==> config.mk <==
export PLATFORM = ihp-sg13g2
export DESIGN_NAME = imem_loader
export DESIGN_NICKNAME = d
export VERILOG_FILES = /design/src/rtl/imem_loader.sv
export SDC_FILE = /design/constraint.sdc
export NUM_CORES = 1
export LEC_CHECK = 0
export ABC_AREA = 0
export BUFFER_PORTS_ARGS = -buffer_cell sg13g2_buf_2
export CORE_MARGIN = 20
export CORE_UTILIZATION = 51
export CTS_CLUSTER_DIAMETER = 30
export DETAILED_ROUTE_END_ITERATION = 8
export PLACE_DENSITY = 0.8
export SLEW_MARGIN = 20
export SYNTH_ARGS = -nofsm -noshare
export SYNTH_HDL_FRONTEND = slang
export SYNTH_SLANG_ARGS = --single-unit
==> constraint.sdc <==
create_clock -name clk -period 1.2 [get_ports clk]
set_input_delay 0.12 -clock clk [delete_from_list [all_inputs] [get_ports clk]]
set_output_delay 0.12 -clock clk [all_outputs]
set_load 0.02 [all_outputs]
==> src/rtl/imem_loader.sv <==
// Boot loader: streams bytes into instruction memory and holds the core in reset.
// Define IMEM_LOADER_CHECKSUM_EN to treat the last byte as a mod-256 checksum.
module imem_loader #(
  parameter int ADDR_W = 10,
  parameter int DEPTH  = 1024
) (
  input  logic              clk,
  input  logic              rst,
  input  logic              start,
  input  logic              in_valid,
  input  logic [7:0]        in_data,
  input  logic              in_last,
  output logic              in_ready,
  output logic              mem_we,
  output logic [ADDR_W-1:0] mem_addr,
  output logic [7:0]        mem_wdata,
  output logic              cpu_rst,
  output logic              done,
  output logic              err,
  output logic [ADDR_W:0]   byte_count
);

  typedef enum logic [1:0] {
    IDLE,
    LOAD,
    DONE,
    ERR
  } state_t;

  localparam logic [ADDR_W:0] DEPTH_C = (ADDR_W+1)'(DEPTH);

  state_t state;
  logic   xfer;
  logic   full;

  assign in_ready = (state == LOAD);
  assign xfer     = in_valid && in_ready;
  assign full     = (byte_count == DEPTH_C);

`ifdef IMEM_LOADER_CHECKSUM_EN
  logic [7:0] sum;
  logic [7:0] sum_next;
  assign sum_next = sum + in_data;
`endif

  always_ff @(posedge clk or posedge rst) begin
    if (rst) begin
      state      <= IDLE;
      mem_we     <= 1'b0;
      mem_addr   <= '0;
      mem_wdata  <= '0;
      byte_count <= '0;
      done       <= 1'b0;
      err        <= 1'b0;
      cpu_rst    <= 1'b1;
`ifdef IMEM_LOADER_CHECKSUM_EN
      sum        <= '0;
`endif
    end else begin
      mem_we <= 1'b0;
      unique case (state)
        LOAD: begin
          if (xfer) begin
`ifdef IMEM_LOADER_CHECKSUM_EN
            sum <= sum_next;
            // checksum byte is consumed but never stored
            if (in_last) begin
              if (sum_next == 8'd0) begin
                state   <= DONE;
                done    <= 1'b1;
                cpu_rst <= 1'b0;
              end else begin
                state <= ERR;
                err   <= 1'b1;
              end
            end else if (full) begin
              state <= ERR;
              err   <= 1'b1;
            end else begin
              mem_we     <= 1'b1;
              mem_addr   <= byte_count[ADDR_W-1:0];
              mem_wdata  <= in_data;
              byte_count <= byte_count + 1'b1;
            end
`else
            if (full) begin
              state <= ERR;
              err   <= 1'b1;
            end else begin
              mem_we     <= 1'b1;
              mem_addr   <= byte_count[ADDR_W-1:0];
              mem_wdata  <= in_data;
              byte_count <= byte_count + 1'b1;
              // release the core on the same edge as the final write
              if (in_last) begin
                state   <= DONE;
                done    <= 1'b1;
                cpu_rst <= 1'b0;
              end
            end
`endif
          end
        end
        default: begin
          if (start) begin
            state      <= LOAD;
            byte_count <= '0;
            done       <= 1'b0;
            err        <= 1'b0;
            cpu_rst    <= 1'b1;
`ifdef IMEM_LOADER_CHECKSUM_EN
            sum        <= '0;
`endif
          end
        end
      endcase
    end
  end

endmodule

==> ihp-sg13g2_excerpts/config.mk <==
# From ihp-sg13g2/config.mk (excerpt)
# A value set with ?= is a default, which the design's own settings replace.
export DONT_USE_CELLS += \
sg13g2_lgcp_1 \
sg13g2_sighold \
sg13g2_slgcp_1 \
sg13g2_dfrbp_2
export IO_PLACER_V ?= Metal2
export IO_PLACER_H ?= Metal3
export CORE_MARGIN ?= 17.5
export PLACE_DENSITY ?= 0.65
export MIN_ROUTING_LAYER    ?= Metal2
export MAX_ROUTING_LAYER    ?= Metal5
==> ihp-sg13g2_excerpts/tech.lef <==
# From ihp-sg13g2/lef/sg13g2_tech.lef (excerpt)
LAYER Metal1
  TYPE ROUTING ;
  DIRECTION HORIZONTAL ;
  PITCH 0.42 ;
  WIDTH 0.16 ;
END Metal1
LAYER Metal2
  TYPE ROUTING ;
  DIRECTION VERTICAL ;
  PITCH 0.48 ;
  WIDTH 0.20 ;
END Metal2
LAYER Metal3
  TYPE ROUTING ;
  DIRECTION HORIZONTAL ;
  PITCH 0.42 ;
  WIDTH 0.20 ;
END Metal3
LAYER Metal4
  TYPE ROUTING ;
  DIRECTION VERTICAL ;
  PITCH 0.48 ;
  WIDTH 0.20 ;
END Metal4
LAYER Metal5
  TYPE ROUTING ;
  DIRECTION HORIZONTAL ;
  PITCH 0.42 ;
  WIDTH 0.20 ;
END Metal5
# From ihp-sg13g2/lef/sg13g2_stdcell.lef (excerpt)
SITE CoreSite
  CLASS CORE ;
  SIZE 0.48 BY 3.78 ;
END CoreSite
==> ihp-sg13g2_excerpts/setRC.tcl <==
# From ihp-sg13g2/setRC.tcl (excerpt)
# kohm/um and pF/um, for estimates until the routed wires are extracted.
set_layer_rc -layer Metal2 -resistance 2.53519E-03 -capacitance 1.69121E-04
set_layer_rc -layer Metal3 -resistance 1.54329E-03 -capacitance 1.82832E-04
set_layer_rc -layer Metal4 -resistance 6.31424E-04 -capacitance 1.66454E-04
set_layer_rc -layer Metal5 -resistance 6.84051E-04 -capacitance 8.57431E-05
set_wire_rc -signal -resistance 2.07259E-03 -capacitance 1.73072E-04
set_wire_rc -clock -resistance 2.48603E-03 -capacitance 1.44812E-04
==> ihp-sg13g2_excerpts/cells.lib <==
/* Parts of the Liberty data used for synthesis and timing (excerpt, values as in the source). It
   holds, for a selection of cell families, the type with the most total area after synthesis of the
   first run. Some cells of the worst setup path after synthesis of the first run are included. Some
   of that path's arcs have their delay table, in full. Further tables are examples, with their
   first few index points only. Everything else is left out. */
/* ihp-sg13g2/lib/sg13g2_stdcell_typ_1p20V_25C.lib */
library (sg13g2_stdcell_typ_1p20V_25C) {
  delay_model : table_lookup;
  capacitive_load_unit (1,pf);
  leakage_power_unit : "1pW";
  time_unit : "1ns";
  voltage_unit : "1V";
  input_threshold_pct_fall : 50;
  input_threshold_pct_rise : 50;
  nom_temperature : 25;
  nom_voltage : 1.2;
  output_threshold_pct_fall : 50;
  output_threshold_pct_rise : 50;
  slew_lower_threshold_pct_fall : 20;
  slew_lower_threshold_pct_rise : 20;
  slew_upper_threshold_pct_fall : 80;
  slew_upper_threshold_pct_rise : 80;
  operating_conditions (sg13g2_stdcell_typ_1p20V_25C) {
    process : 1;
    temperature : 25;
    voltage : 1.2;
  }
  power_lut_template (POWER_7x7ds1) {
    variable_1 : input_transition_time;
    variable_2 : total_output_net_capacitance;
  }
  lu_table_template (TIMING_DELAY_7x7ds1) {
    variable_1 : input_net_transition;
    variable_2 : total_output_net_capacitance;
  }
  power_lut_template (passive_POWER_7x1ds1) {
    variable_1 : input_transition_time;
  }
  cell (sg13g2_dfrbpq_1) {
    area : 48.9888;
    cell_leakage_power : 510.516;
    pin (Q) {
      direction : "output";
      function : "IQ";
      max_capacitance : 0.3;
      timing () {
        related_pin : "CLK";
        timing_sense : non_unate;
        timing_type : rising_edge;
        cell_rise (TIMING_DELAY_7x7ds1) {
          index_1 ("0.0186, 0.0966, 0.174, 0.3294, 0.6408, 1.263, 2.5074");
          index_2 ("0.001, 0.0234, 0.039, 0.0648, 0.108, 0.18, 0.3");
          values ( \
            "0.156312, 0.221556, 0.264872, 0.336742, 0.456284, 0.655461, 0.98727", \
            "0.193883, 0.259702, 0.303134, 0.374646, 0.494267, 0.693571, 1.02603", \
            "0.219552, 0.28525, 0.328671, 0.400172, 0.519756, 0.718981, 1.05283", \
            "0.258003, 0.323679, 0.367198, 0.438686, 0.558207, 0.75734, 1.0894", \
            "0.313349, 0.378983, 0.422406, 0.494019, 0.613563, 0.812697, 1.14462", \
            "0.389671, 0.455303, 0.498808, 0.570266, 0.689911, 0.889149, 1.22102", \
            "0.492522, 0.55849, 0.601935, 0.673454, 0.793027, 0.992345, 1.32417" \
          );
        }
      }
    }
    pin (CLK) {
      direction : "input";
      capacitance : 0.00276968;
      internal_power () {
        rise_power (passive_POWER_7x1ds1) {
          index_1 ("0.0186, 0.0966");
          values ( \
            "0.0110468, 0.0106605" \
          );
        }
      }
    }
    pin (D) {
      direction : "input";
      capacitance : 0.00141962;
    }
    pin (RESET_B) {
      direction : "input";
      capacitance : 0.00508666;
    }
    ff (IQ,IQN) {
      clear : "RESET_B'";
      clocked_on : "CLK";
      next_state : "D";
    }
  }
  cell (sg13g2_mux2_1) {
    area : 18.144;
    cell_leakage_power : 246.339;
    pin (X) {
      direction : "output";
      function : "(!S*A0)+(S*A1)";
      max_capacitance : 0.3;
      internal_power () {
        related_pin : "S";
        rise_power (POWER_7x7ds1) {
          index_1 ("0.0186, 0.0966, 0.174");
          index_2 ("0.001, 0.0234, 0.039");
          values ( \
            "0.00907677, 0.00945737, 0.00948487", \
            "0.00898543, 0.00934673, 0.00940513", \
            "0.00895423, 0.00924473, 0.00930633" \
          );
        }
      }
    }
    pin (A0) {
      direction : "input";
      capacitance : 0.00278055;
    }
    pin (A1) {
      direction : "input";
      capacitance : 0.00288461;
    }
    pin (S) {
      direction : "input";
      capacitance : 0.00505031;
    }
  }
  cell (sg13g2_nand4_1) {
    area : 10.8864;
    pin (Y) {
      direction : "output";
      function : "!(A*B*C*D)";
      max_capacitance : 0.3;
      timing () {
        related_pin : "C";
        timing_sense : negative_unate;
        timing_type : combinational;
        cell_fall (TIMING_DELAY_7x7ds1) {
          index_1 ("0.0186, 0.0966, 0.174, 0.3294, 0.6408, 1.263, 2.5074");
          index_2 ("0.001, 0.0234, 0.039, 0.0648, 0.108, 0.18, 0.3");
          values ( \
            "0.0791897, 0.257114, 0.379621, 0.581898, 0.920276, 1.48483, 2.42468", \
            "0.10484, 0.287102, 0.410026, 0.612881, 0.951772, 1.51633, 2.45636", \
            "0.122763, 0.31317, 0.436788, 0.639716, 0.978718, 1.5433, 2.48382", \
            "0.149237, 0.359991, 0.487556, 0.692292, 1.03187, 1.59691, 2.53813", \
            "0.184844, 0.43981, 0.57861, 0.793643, 1.13878, 1.70466, 2.64554", \
            "0.231357, 0.56474, 0.728882, 0.968928, 1.3381, 1.91894, 2.86522", \
            "0.305536, 0.750595, 0.96008, 1.24848, 1.67121, 2.30329, 3.28792" \
          );
        }
      }
    }
    pin (A) {
      direction : "input";
      capacitance : 0.00287103;
    }
    pin (B) {
      direction : "input";
      capacitance : 0.00301034;
    }
    pin (C) {
      direction : "input";
      capacitance : 0.00302907;
    }
    pin (D) {
      direction : "input";
      capacitance : 0.00299934;
    }
  }
  cell (sg13g2_o21ai_1) {
    area : 9.072;
    cell_leakage_power : 126.64;
    pin (Y) {
      direction : "output";
      function : "!((A1+A2)*B1)";
      max_capacitance : 0.3;
    }
    pin (A1) {
      direction : "input";
      capacitance : 0.00337155;
    }
    pin (A2) {
      direction : "input";
      capacitance : 0.0033406;
    }
    pin (B1) {
      direction : "input";
      capacitance : 0.00320963;
    }
  }
}
## Cells and area after synthesis of the first run, for the excerpt's cell types

Instances and area:

| library cell | number | total area (µm²) |
|---|---|---|
| dfrbpq_1 | 35 | 1714.6 |
| mux2_1 | 17 | 308.4 |
| o21ai_1 | 11 | 99.8 |
| nand4_1 | 4 | 43.5 |
| types not in the excerpt (23) | 66 | 595.0 |
| all cells | 133 | 2761.4 |

## Cell delays on the worst setup path before layout of the first run

No wires, ideal clock.

| start of the path | value |
|---|---|
| path type | register -> register |
| clock arrival at the launching flip-flop | 0.0000 ns |

Arc by arc:

| library cell | pins | edge in and out | slew at the input (ns) | output load (pF) | arc delay (ns) |
|---|---|---|---|---|---|
| dfrbpq_1 | CLK to Q | rise to rise | 0.0000 | 0.0459 | 0.2749 |
| nand4_1 | D to Y | rise to fall | 0.1931 | 0.0099 | 0.2048 |
| nor4_2 | D to Y | fall to rise | 0.1616 | 0.0205 | 0.2236 |
| nand4_1 | C to Y | rise to fall | 0.2410 | 0.0050 | 0.1698 |
| mux2_1 | S to X | fall to rise | 0.1114 | 0.0014 | 0.1541 |

| end of the path | value |
|---|---|
| arrival time | 1.0272 ns |
| data required time | 1.0819 ns |
| slack | 0.0547 ns |

==> run_results.csv, run 1 <==
group,metric,value,unit
clock_network,cts_max_path_buffers,2,
grt,grt_usage,6.60,%
clock_network,cts_root_buffer,"buf_4",
clock_network,cts_buffers,9,
synth,yosys.area.top_type,"dfrbpq_1",
synth,synthFlopType,"dfrbpq_1",
synth,syn-cell-area,2760,sq um
power,seqPwrFrac,60.8,%
placement,dp_hpwl,4620,um
route,ant_nets,0,
sta,slew_violations,0,
synth,synth_top_area_share,62.1,%
grt,grt_pass1_vias,1350,
sta,drv_fanout,0,
synth,syn_area_per_cell,20.8,sq um
power,sw_frac_of_total,23.4,%
finish,drive_gt1_share,33.8,%
sta,hold_viol,0,
clock_network,cts_tree,"built",
synth,synthTopCellsByArea,"dfrbpq_1 62%, mux2_1 11%, o21ai_1 3.6%",
floorplan,pin_count,47,
power,p_int,0.00251,W
worst_setup_path,cp.arrival,1.24,ns
floorplan,die_y,114,um
worst_setup_path,cp_max_fo,8,
finish,fin_area,3530,sq um
grt,grt_pass1_wl,9010,um
sta,fin_crit,1.15,ns
placement,io_buffers,46,
worst_hold_path,hp-class,"input port to register",
synth,synth_cell_types,27,
synth,synthCells,133,
synth,ys_warn_count,1,
route,drt-vias-per-instance,6.05,
power,p_total,0.00327,W
finish,insertedDiodeCount,0,
placement,dpl_cell_area,3300,sq um
grt,antenna_found_initial,0,
placement,gp_congestion,0.504,
sta,finalSetupViolCount,0,
synth,synth-seq-area-share,62.1,%
synth,synth.most_common_cell,"dfrbpq_1",
sta,holdWs,0.0706,ns
finish,num-nets-final,223,
flow_run,cap_violations,0,
power,ir_drop,5.45,mV
sta,fin_skew,0.00259,ns
sta,relSlewSlack,89.5,%
worst_setup_path,setup.worst_path.end_class,"register",
sta,fmax,869,MHz
power,power_switching,0.000765,W
grt,grt_max_degree,9,
worst_setup_path,slowest_delay,0.20,ns
floorplan,start_util,55.6,%
route,post_drt_wl_per_cell,27.7,um
floorplan,die_width,114,um
synth,synth_commonest_cells,"35 x dfrbpq_1, 17 x mux2_1, 14 x inv_1, 11 x o21ai_1, 9 x nand2_1",
clock_network,clk_latency,0.21,ns
placement,dp_cells,195,
floorplan,tapCellCount,0,
worst_setup_path,cp.required,1.29,ns
finish,area_growth,27.9,%
run_status,status,"finished clean",
finish,finalNonFillerCells,213,
worst_setup_path,crit_type,"register to register",
clock_network,clkTransAtPathRegs,0.04,ns
clock_network,htree_levels,3,
floorplan,fp-row-count,18,
route,first_pass_iters,4,
route,drt-initial-drc-count,61,
synth,ys_ff_latch,35,
sta,tns,0,ns
route,drc,0,
clock_network,clock-sinks,35,
synth,synth_nets,146,
worst_setup_path,startpoint_type,"register",
route,vias,1288,
power,p_leak,114,nW
floorplan,core_area,4960,sq um
power,power_frac_comb,22.3,%
sta,timing.final.crit_share,95.9,%
power,clockPowerShare,16.9,%
power,power.density,927,nW/um^2
route,routed_wl,5900,um
sta,tightest_slew,0.264,ns
grt,grt-ovfl-total,0,
clock_network,cts_hold_buf,0,
worst_setup_path,path_cells,"nand2b_2 -> inv_1 -> and2_1 -> nand2_2 -> inv_4 -> buf_8 -> mux2_1",
floorplan,fp.dieArea,12900,sq um
worst_setup_path,cp_slowest_cell,"dfrbpq_1",
timing repair:
item                                   4_1_cts  5_1_grt
resized for setup                            3        6
pin swaps                                    0        3
setup endpoints to repair                    7       22
setup buffers                                0        4
endpoints found under the hold margin        0        0
worst paths after layout:
path | from | end | slack (ns) | cells after the start
worst max register to register | state[1]$_DFFE_PP0P_ | mem_wdata[7]$_DFFE_PP0P_ | 0.05 | 7
worst min register to register | err$_DFFE_PP0P_ | err$_DFFE_PP0P_ | 0.30 | 2
worst min-delay path | in_last | state[0]$_DFFE_PP0P_ | 0.07 | 2
max in group asynchronous | rst | err$_DFFE_PP0P_ | 0.65 | 4
min in group asynchronous | rst | mem_addr[0]$_DFFE_PP0P_ | 0.13 | 2
worst max-delay path | state[1]$_DFFE_PP0P_ | mem_wdata[7]$_DFFE_PP0P_ | 0.05 | 7
registers in the layout, indices dropped and copies added, names as in the netlist:
name	flops
mem_we	1
done	1
state	2
byte_count	11
cpu_rst	1
mem_wdata	8
mem_addr	10
err	1
metrics by stage:
stage / setup WS (ns) / utilization, %
after floorplan: 0.0547 / -
after global placement: 0.0318 / 66.6
after detailed placement: -0.0267 / 66.6
after CTS: 0.0132 / 69.9
after global routing: -0.00314 / 71.1
final: 0.0487 / 71.1
per-layer routing:
metal   track usage, %  routed length, um  vias to the layer above
Metal5               0                 10                        -
Metal3            9.75               2370                       40
Metal2            17.3               3280                      599
Metal1               -                  -                      646
Metal4           0.418                233                        3
critical path, delay by kind of cell, from the launching register on:
| kind | cells | cell delay [ns] |
|---|---|---|
| DFF | 1 | 0.20 |
| buffers and inverters | 3 | 0.25 |
| muxes | 1 | 0.18 |
| and+or+nand+nor | 3 | 0.40 |
power groups by stage:
stage          clock network (W)  registers [W]  logic (W)
3_5_place_dp                   0        0.00201   0.000704
3_3_place_gp                   0        0.00200   0.000689
6_report                0.000553        0.00199   0.000730
2_1_floorplan                  0        0.00212   0.000282
4_1_cts                 0.000565        0.00200   0.000711
5_1_grt                 0.000610        0.00201   0.000787
cell type report:
cell class / count / area [sq um]
clock inverters: 5 / 27.2
flip-flops and latches: 35 / 1720
repair buffers: 69 / 615
fillers: 223 / 1430
inverters: 15 / 87.1
multi-input cells: 80 / 951
clock buffers: 9 / 131
cells in the final DEF, fill, tap and decap left out, types with 3 or more instances in the layout:
cell      Yosys  layout
buf_2         2      50
dfrbpq_1     35      32
inv_1        14      19
mux2_1       17      17
buf_1         0      17
o21ai_1      11      11
buf_4         1      10
nor2_1        8       8
nand2_1       9       8
nand3_1       6       6
nand4_1       4       4
and2_1        3       3
a21oi_1       3       3
a21o_1        3       3
dfrbpq_2      0       3
kinds of logic (layout without fill, tap and decap cells):
| group | Yosys count | count (layout) | synth area share (%) |
|---|---|---|---|
| AO/OA/AOI/OAI | 20 | 20 | 7.29 |
| multiplexers | 18 | 18 | 11.9 |
| flip-flops | 35 | 35 | 62.1 |
| XOR/XNOR | 1 | 1 | 0.526 |
| buffers and inverters | 18 | 98 | 4.21 |
| AND/OR/NAND/NOR | 41 | 41 | 14.0 |
(Power assumes the default switching activity.)
==> inputs of run 2 (changes only) <==
--- a/config.mk
+++ b/config.mk
@@ -7,5 +7,5 @@
 export LEC_CHECK = 0
 export ABC_AREA = 0
-export BUFFER_PORTS_ARGS = -buffer_cell sg13g2_buf_2
+export BUFFER_PORTS_ARGS = -buffer_cell sg13g2_buf_1
 export CORE_MARGIN = 20
 export CORE_UTILIZATION = 51
==> constraint.sdc (replaced) <==
create_clock -name clk -period 1.2 [get_ports clk]
set_input_delay 0.06 -clock clk [delete_from_list [all_inputs] [get_ports clk]]
set_output_delay 0.06 -clock clk [all_outputs]
set_load 0.02 [all_outputs]
==> run 2 against run 1 <==
First-iteration DRC count rose by 110%. Global-route usage down 0.25 points. Critical path type unchanged. Largest power group unchanged. Flip-flop and latch count unchanged.
==> run_results.csv, run 2 (synthesis gave the netlist of run 1 again) <==
group,metric,value,unit
clock_network,clock-sinks,35,
worst_setup_path,cp.required,1.28,ns
grt,grt_max_degree,9,
placement,dp_hpwl,4660,um
worst_setup_path,slowest_delay,0.26,ns
floorplan,pin_count,47,
clock_network,cts_tree,"built",
worst_hold_path,hold_depth,2,
sta,fmax,865,MHz
worst_setup_path,r2r_cells,6,
worst_setup_path,cp_max_fo,6,
grt,grt-ovfl-total,0,
finish,area_growth,23.1,%
worst_setup_path,startpoint_type,"register",
clock_network,cts_buffers,9,
floorplan,tapCellCount,0,
sta,slew_violations,0,
run_status,status,"finished clean",
power,p_leak,118,nW
worst_setup_path,crit_cells,6,
worst_setup_path,cp.buffers_inverters,2,
floorplan,start_util,55.6,%
clock_network,clkTransAtPathRegs,0.04,ns
floorplan,core_area,4960,sq um
grt,grt_usage,6.35,%
placement,io_buffers,46,
finish,insertedDiodeCount,0,
worst_setup_path,cp_slowest_cell,"dfrbpq_1",
power,power.density,935,nW/um^2
sta,tightest_slew,0.269,ns
route,drc,0,
grt,antenna_found_initial,0,
finish,final_common_cell,"buf_1",
sta,relSlewSlack,89.3,%
sta,fin_skew,0.00281,ns
route,routed_wl,5660,um
worst_setup_path,ff2ff_setup_slack,0.04,ns
sta,hold_viol,0,
worst_setup_path,setup.worst_path.end_class,"register",
finish,drive_gt1_share,10.4,%
route,first_pass_iters,4,
placement,gp_congestion,0.507,
worst_setup_path,crit_family,"simple AND/OR/NAND/NOR gates",
power,ir_drop,19.4,mV
worst_setup_path,path_cells,"nand4_1 -> buf_2 -> nor4_2 -> buf_2 -> nand4_1 -> a21oi_1",
worst_hold_path,hp-class,"input port to register",
flow_run,cap_violations,0,
route,drt-vias-per-instance,5.76,
grt,grt_pass1_wl,8650,um
route,post_drt_wl_per_cell,26.8,um
floorplan,fp.dieArea,12900,sq um
sta,timing.final.crit_share,96.3,%
clock_network,htree_levels,3,
route,drt-initial-drc-count,130,
worst_setup_path,crit_type,"register to register",
finish,largest_register,"byte_count",
finish,num-nets-final,221,
floorplan,die_width,114,um
route,vias,1215,
finish,mostFrequentLayoutCells,"62 x buf_1, 34 x dfrbpq_1, 19 x inv_1",
floorplan,fp-row-count,18,
finish,largest_reg_flops,11,
clock_network,cts_root_buffer,"buf_4",
grt,grt_pass1_vias,1260,
floorplan,die_y,114,um
sta,finalSetupViolCount,0,
finish,post-route-util,68.5,%
route,ant_nets,0,
sta,rsz0062_at_grt,"yes",
sta,drv_fanout,0,
worst_setup_path,cp.arrival,1.24,ns
clock_network,cts_max_path_buffers,2,
finish,reg_top3,"byte_count (11), mem_addr (10), mem_wdata (8)",
sta,fin_crit,1.16,ns
sta,holdWs,0.0376,ns
clock_network,clk_latency,0.21,ns
[run 2: changes by cell type in the layout (fill, tap and decap cells not counted), sizes merged]
cell  delta
buf      -2
[run 2: worst register-to-register path, stage delays in order (launching register included)]
cell,delay (ns)
dfrbpq_1,0.26
nand4_1,0.14
buf_2,0.12
nor4_2,0.12
buf_2,0.15
nand4_1,0.13
a21oi_1,0.11
[run 2: path summary, 6_finish.rpt]
path / from / endpoint
max: byte_count[4]$_DFFE_PP0P_ / byte_count[9]$_DFFE_PP0P_
min: in_data[1] / mem_wdata[1]$_DFFE_PP0P_
max reg2reg: byte_count[4]$_DFFE_PP0P_ / byte_count[9]$_DFFE_PP0P_
min reg2reg: done$_DFFE_PP0P_ / done$_DFFE_PP0P_
max in group asynchronous: rst / mem_wdata[3]$_DFFE_PP0P_
min in group asynchronous: rst / state[0]$_DFFE_PP0P_
[run 2: report_power, final]
part           switching, W  total (W)  internal [W]
clock              0.000261   0.000548      0.000287
combinational      0.000384   0.000639      0.000255
sequential        0.0000946    0.00199       0.00190
[run 2: layout make-up]
| cell class | instances | area [sq um] |
|---|---|---|
| Clock buffer | 9 | 131 |
| Clock inverter | 5 | 27.2 |
| Fill cell | 225 | 1570 |
| Inverter | 15 | 83.5 |
| Multi-Input combinational cell | 80 | 945 |
| Sequential cell | 35 | 1720 |
| Timing Repair Buffer | 67 | 495 |
[run 2: metrics by stage]
step	power (W)	setup TNS, ns	std cells	area (sq um)	setup slack [ns]
after floorplan	0.00240	0	133	2760	0.0547
after global placement	0.00263	-0.0248	195	3200	-0.0153
after detailed placement	0.00266	-0.0328	195	3200	-0.0194
after CTS	0.00320	0	209	3360	0.0162
after global routing	0.00332	-0.0181	211	3400	-0.0181
final	0.00318	0	211	3400	0.0445
[run 2: repair_timing]
action | 4_1_cts | 5_1_grt
setup buffers | 0 | 2
resized for setup | 1 | 4
hold buffers | 0 | 0
endpoints found under the setup margin | 3 | 19
pin swaps | 1 | 2
gates cloned | 0 | 0
[run 2: metal layers]
metal | track usage (%) | up-vias | wire, um | part of all wire [%]
Metal5 | 0 | - | 0 | 0
Metal4 | 0 | 0 | 215 | 3.8
Metal3 | 8.72 | 37 | 2220 | 39
Metal2 | 17.9 | 540 | 3230 | 57
Metal1 | - | 638 | - | -
==> inputs of run 3 (changes only) <==
Settings changed: BUFFER_PORTS_ARGS -buffer_cell sg13g2_buf_1 to -buffer_cell sg13g2_buf_2.
Clock period 1.2 ns to 1.3 ns, I/O delays scaled along.
==> run 3 against run 2 <==
Fmax fell by 2.2%. Sequential power fell by 8%. Critical path type unchanged. Cell count fell by 1.9%. Power fell by 5.9%. Sequential share of layout area fell by 1.0 points. First-iteration DRC count fell by 30%. Global-route usage fell by 0.090 points. Non-clock buffer count fell by 4. Clock skew rose by 0.0052 ns. Register-to-register slack improved by 0.07 ns. Critical path depth fell by 2. Hold slack got worse by 0.0015 ns.
==> run_results.csv, run 3 (synthesis gave the netlist of run 1 again) <==
group,metric,value,unit
sta,drv_fanout,0,
clock_network,clock-sinks,35,
worst_setup_path,ff2ff_setup_slack,0.12,ns
route,post_drt_wl_per_cell,26.9,um
floorplan,pin_count,47,
power,seqPwrFrac,61.6,%
sta,finalSetupViolCount,0,
clock_network,htree_levels,3,
finish,num-nets-final,217,
route,ant_nets,0,
floorplan,die_y,114,um
power,power.density,863,nW/um^2
worst_setup_path,cp.required,1.40,ns
floorplan,fp-row-count,18,
worst_setup_path,cp-endpoint,"byte_count[10]$_DFFE_PP0P_",
sta,fin_skew,0.00798,ns
worst_setup_path,r2r-start,"byte_count[4]$_DFFE_PP0P_",
finish,final_common_cell,"buf_2",
placement,gp_congestion,0.500,
grt,grt_max_degree,9,
grt,grt-ovfl-total,0,
finish,reg_top3,"byte_count (11), mem_addr (10), mem_wdata (8)",
power,clockPowerShare,17.1,%
route,drc,0,
worst_setup_path,timing.rr.end,"byte_count[10]$_DFFE_PP0P_",
grt,grt_pass1_wl,8420,um
power,ir_drop,4.77,mV
sta,fin_crit,1.18,ns
floorplan,die_width,114,um
clock_network,clk_latency,0.22,ns
finish,area_growth,25.5,%
worst_setup_path,r2r_cells,4,
power,power_switching,0.000692,W
worst_setup_path,cp.arrival,1.28,ns
route,first_pass_iters,4,
finish,mostFrequentLayoutCells,"47 x buf_2, 35 x dfrbpq_1, 19 x inv_1",
sta,timing.final.crit_share,90.9,%
worst_setup_path,startpoint_type,"register",
sta,fmax,846,MHz
sta,relSlewSlack,89.0,%
power,p_int,0.00230,W
route,drt-vias-per-instance,5.83,
finish,largest_reg_flops,11,
floorplan,core_area,4960,sq um
flow_run,cap_violations,0,
clock_network,cts_buffers,9,
power,power_frac_comb,21.3,%
floorplan,tapCellCount,0,
floorplan,start_util,55.6,%
route,drt-initial-drc-count,91,
worst_setup_path,crit_start,"byte_count[4]$_DFFE_PP0P_",
sta,tightest_slew,0.277,ns
sta,slew_violations,0,
clock_network,clkTransAtPathRegs,0.04,ns
clock_network,cts_max_path_buffers,2,
clock_network,cts_root_buffer,"buf_4",
power,p_leak,118,nW
finish,drive_gt1_share,30.4,%
route,routed_wl,5560,um
finish,insertedDiodeCount,0,
clock_network,cts_tree,"built",
power,sw_frac_of_total,23.2,%
sta,rsz0062_at_grt,"no",
worst_setup_path,cp_max_fo,6,
placement,io_buffers,46,
run_status,status,"finished clean",
finish,largest_register,"byte_count",
sta,hold_viol,0,
worst_hold_path,hp-class,"input port to register",
worst_setup_path,crit_type,"register to register",
grt,grt_usage,6.26,%
placement,dp_hpwl,4390,um
worst_setup_path,setup.worst_path.end_class,"register",
grt,grt_pass1_vias,1230,
route,vias,1206,
grt,antenna_found_initial,0,
floorplan,fp.dieArea,12900,sq um
sta,tns,0,ns
sta,holdWs,0.0361,ns
-- run 3: what timing repair did --
item | in CTS | in global routing
endpoints found under the hold margin | 1 | 0
setup buffers | 0 | 2
endpoints found under the setup margin | 0 | 18
hold buffers | 1 | 0
gates resized for setup | 0 | 2
-- run 3: how the worst min path moves through the flow --
stage / from / endpoint / cells past startpoint
final: in_data[6] / mem_wdata[6]$_DFFE_PP0P_ / 2
after global routing: in_data[6] / mem_wdata[6]$_DFFE_PP0P_ / 2
after CTS: in_data[6] / mem_wdata[6]$_DFFE_PP0P_ / 2
after detailed placement: in_last / state[0]$_DFFE_PP0P_ / 2
after floorplan: in_last / state[0]$_DFFE_PP0P_ / 1
after global placement: in_last / state[0]$_DFFE_PP0P_ / 2
-- run 3: critical path, cell delays in order (launching register included) --
cell and delay, ns:
dfrbpq_1 0.25, nand4_1 0.22, nor4_2 0.23, nand4_1 0.19
mux2_1 0.16
-- run 3: power groups by stage --
stage / registers [W] / logic, W / clock network, W
after floorplan: 0.00196 / 0.000261 / 0
after global placement: 0.00185 / 0.000626 / 0
after detailed placement: 0.00186 / 0.000641 / 0
after CTS: 0.00184 / 0.000645 / 0.000528
after global routing: 0.00186 / 0.000687 / 0.000567
final: 0.00184 / 0.000636 / 0.000513
-- run 3: metrics by stage --
| step | setup WS, ns | std cells | util, % | cell area, sq um | power, W |
|---|---|---|---|---|---|
| final | 0.119 | 207 | 69.8 | 3470 | 0.00299 |
| after global routing | 0.0327 | 207 | 69.8 | 3470 | 0.00311 |
| after CTS | 0.0766 | 205 | 69.3 | 3440 | 0.00302 |
| after detailed placement | 0.0900 | 190 | 65.8 | 3260 | 0.00250 |
| after global placement | 0.154 | 190 | 65.8 | 3260 | 0.00248 |
| after floorplan | 0.155 | 133 | - | 2760 | 0.00222 |
-- run 3: per-layer routing --
layer	global-route usage [%]	wire, um	vias to the layer above
Metal1	-	-	637
Metal2	16.6	3180	556
Metal3	9.32	2330	13
Metal4	0.0760	56	0
Metal5	0	0	-
-- run 3: final cells by class --
type	count	area [sq um]
inverter	15	83.5
sequential	35	1710
clock buffer	9	131
clock inverter	5	27.2
multi-input combinational	80	942
fill	216	1500
timing repair buffer	63	568
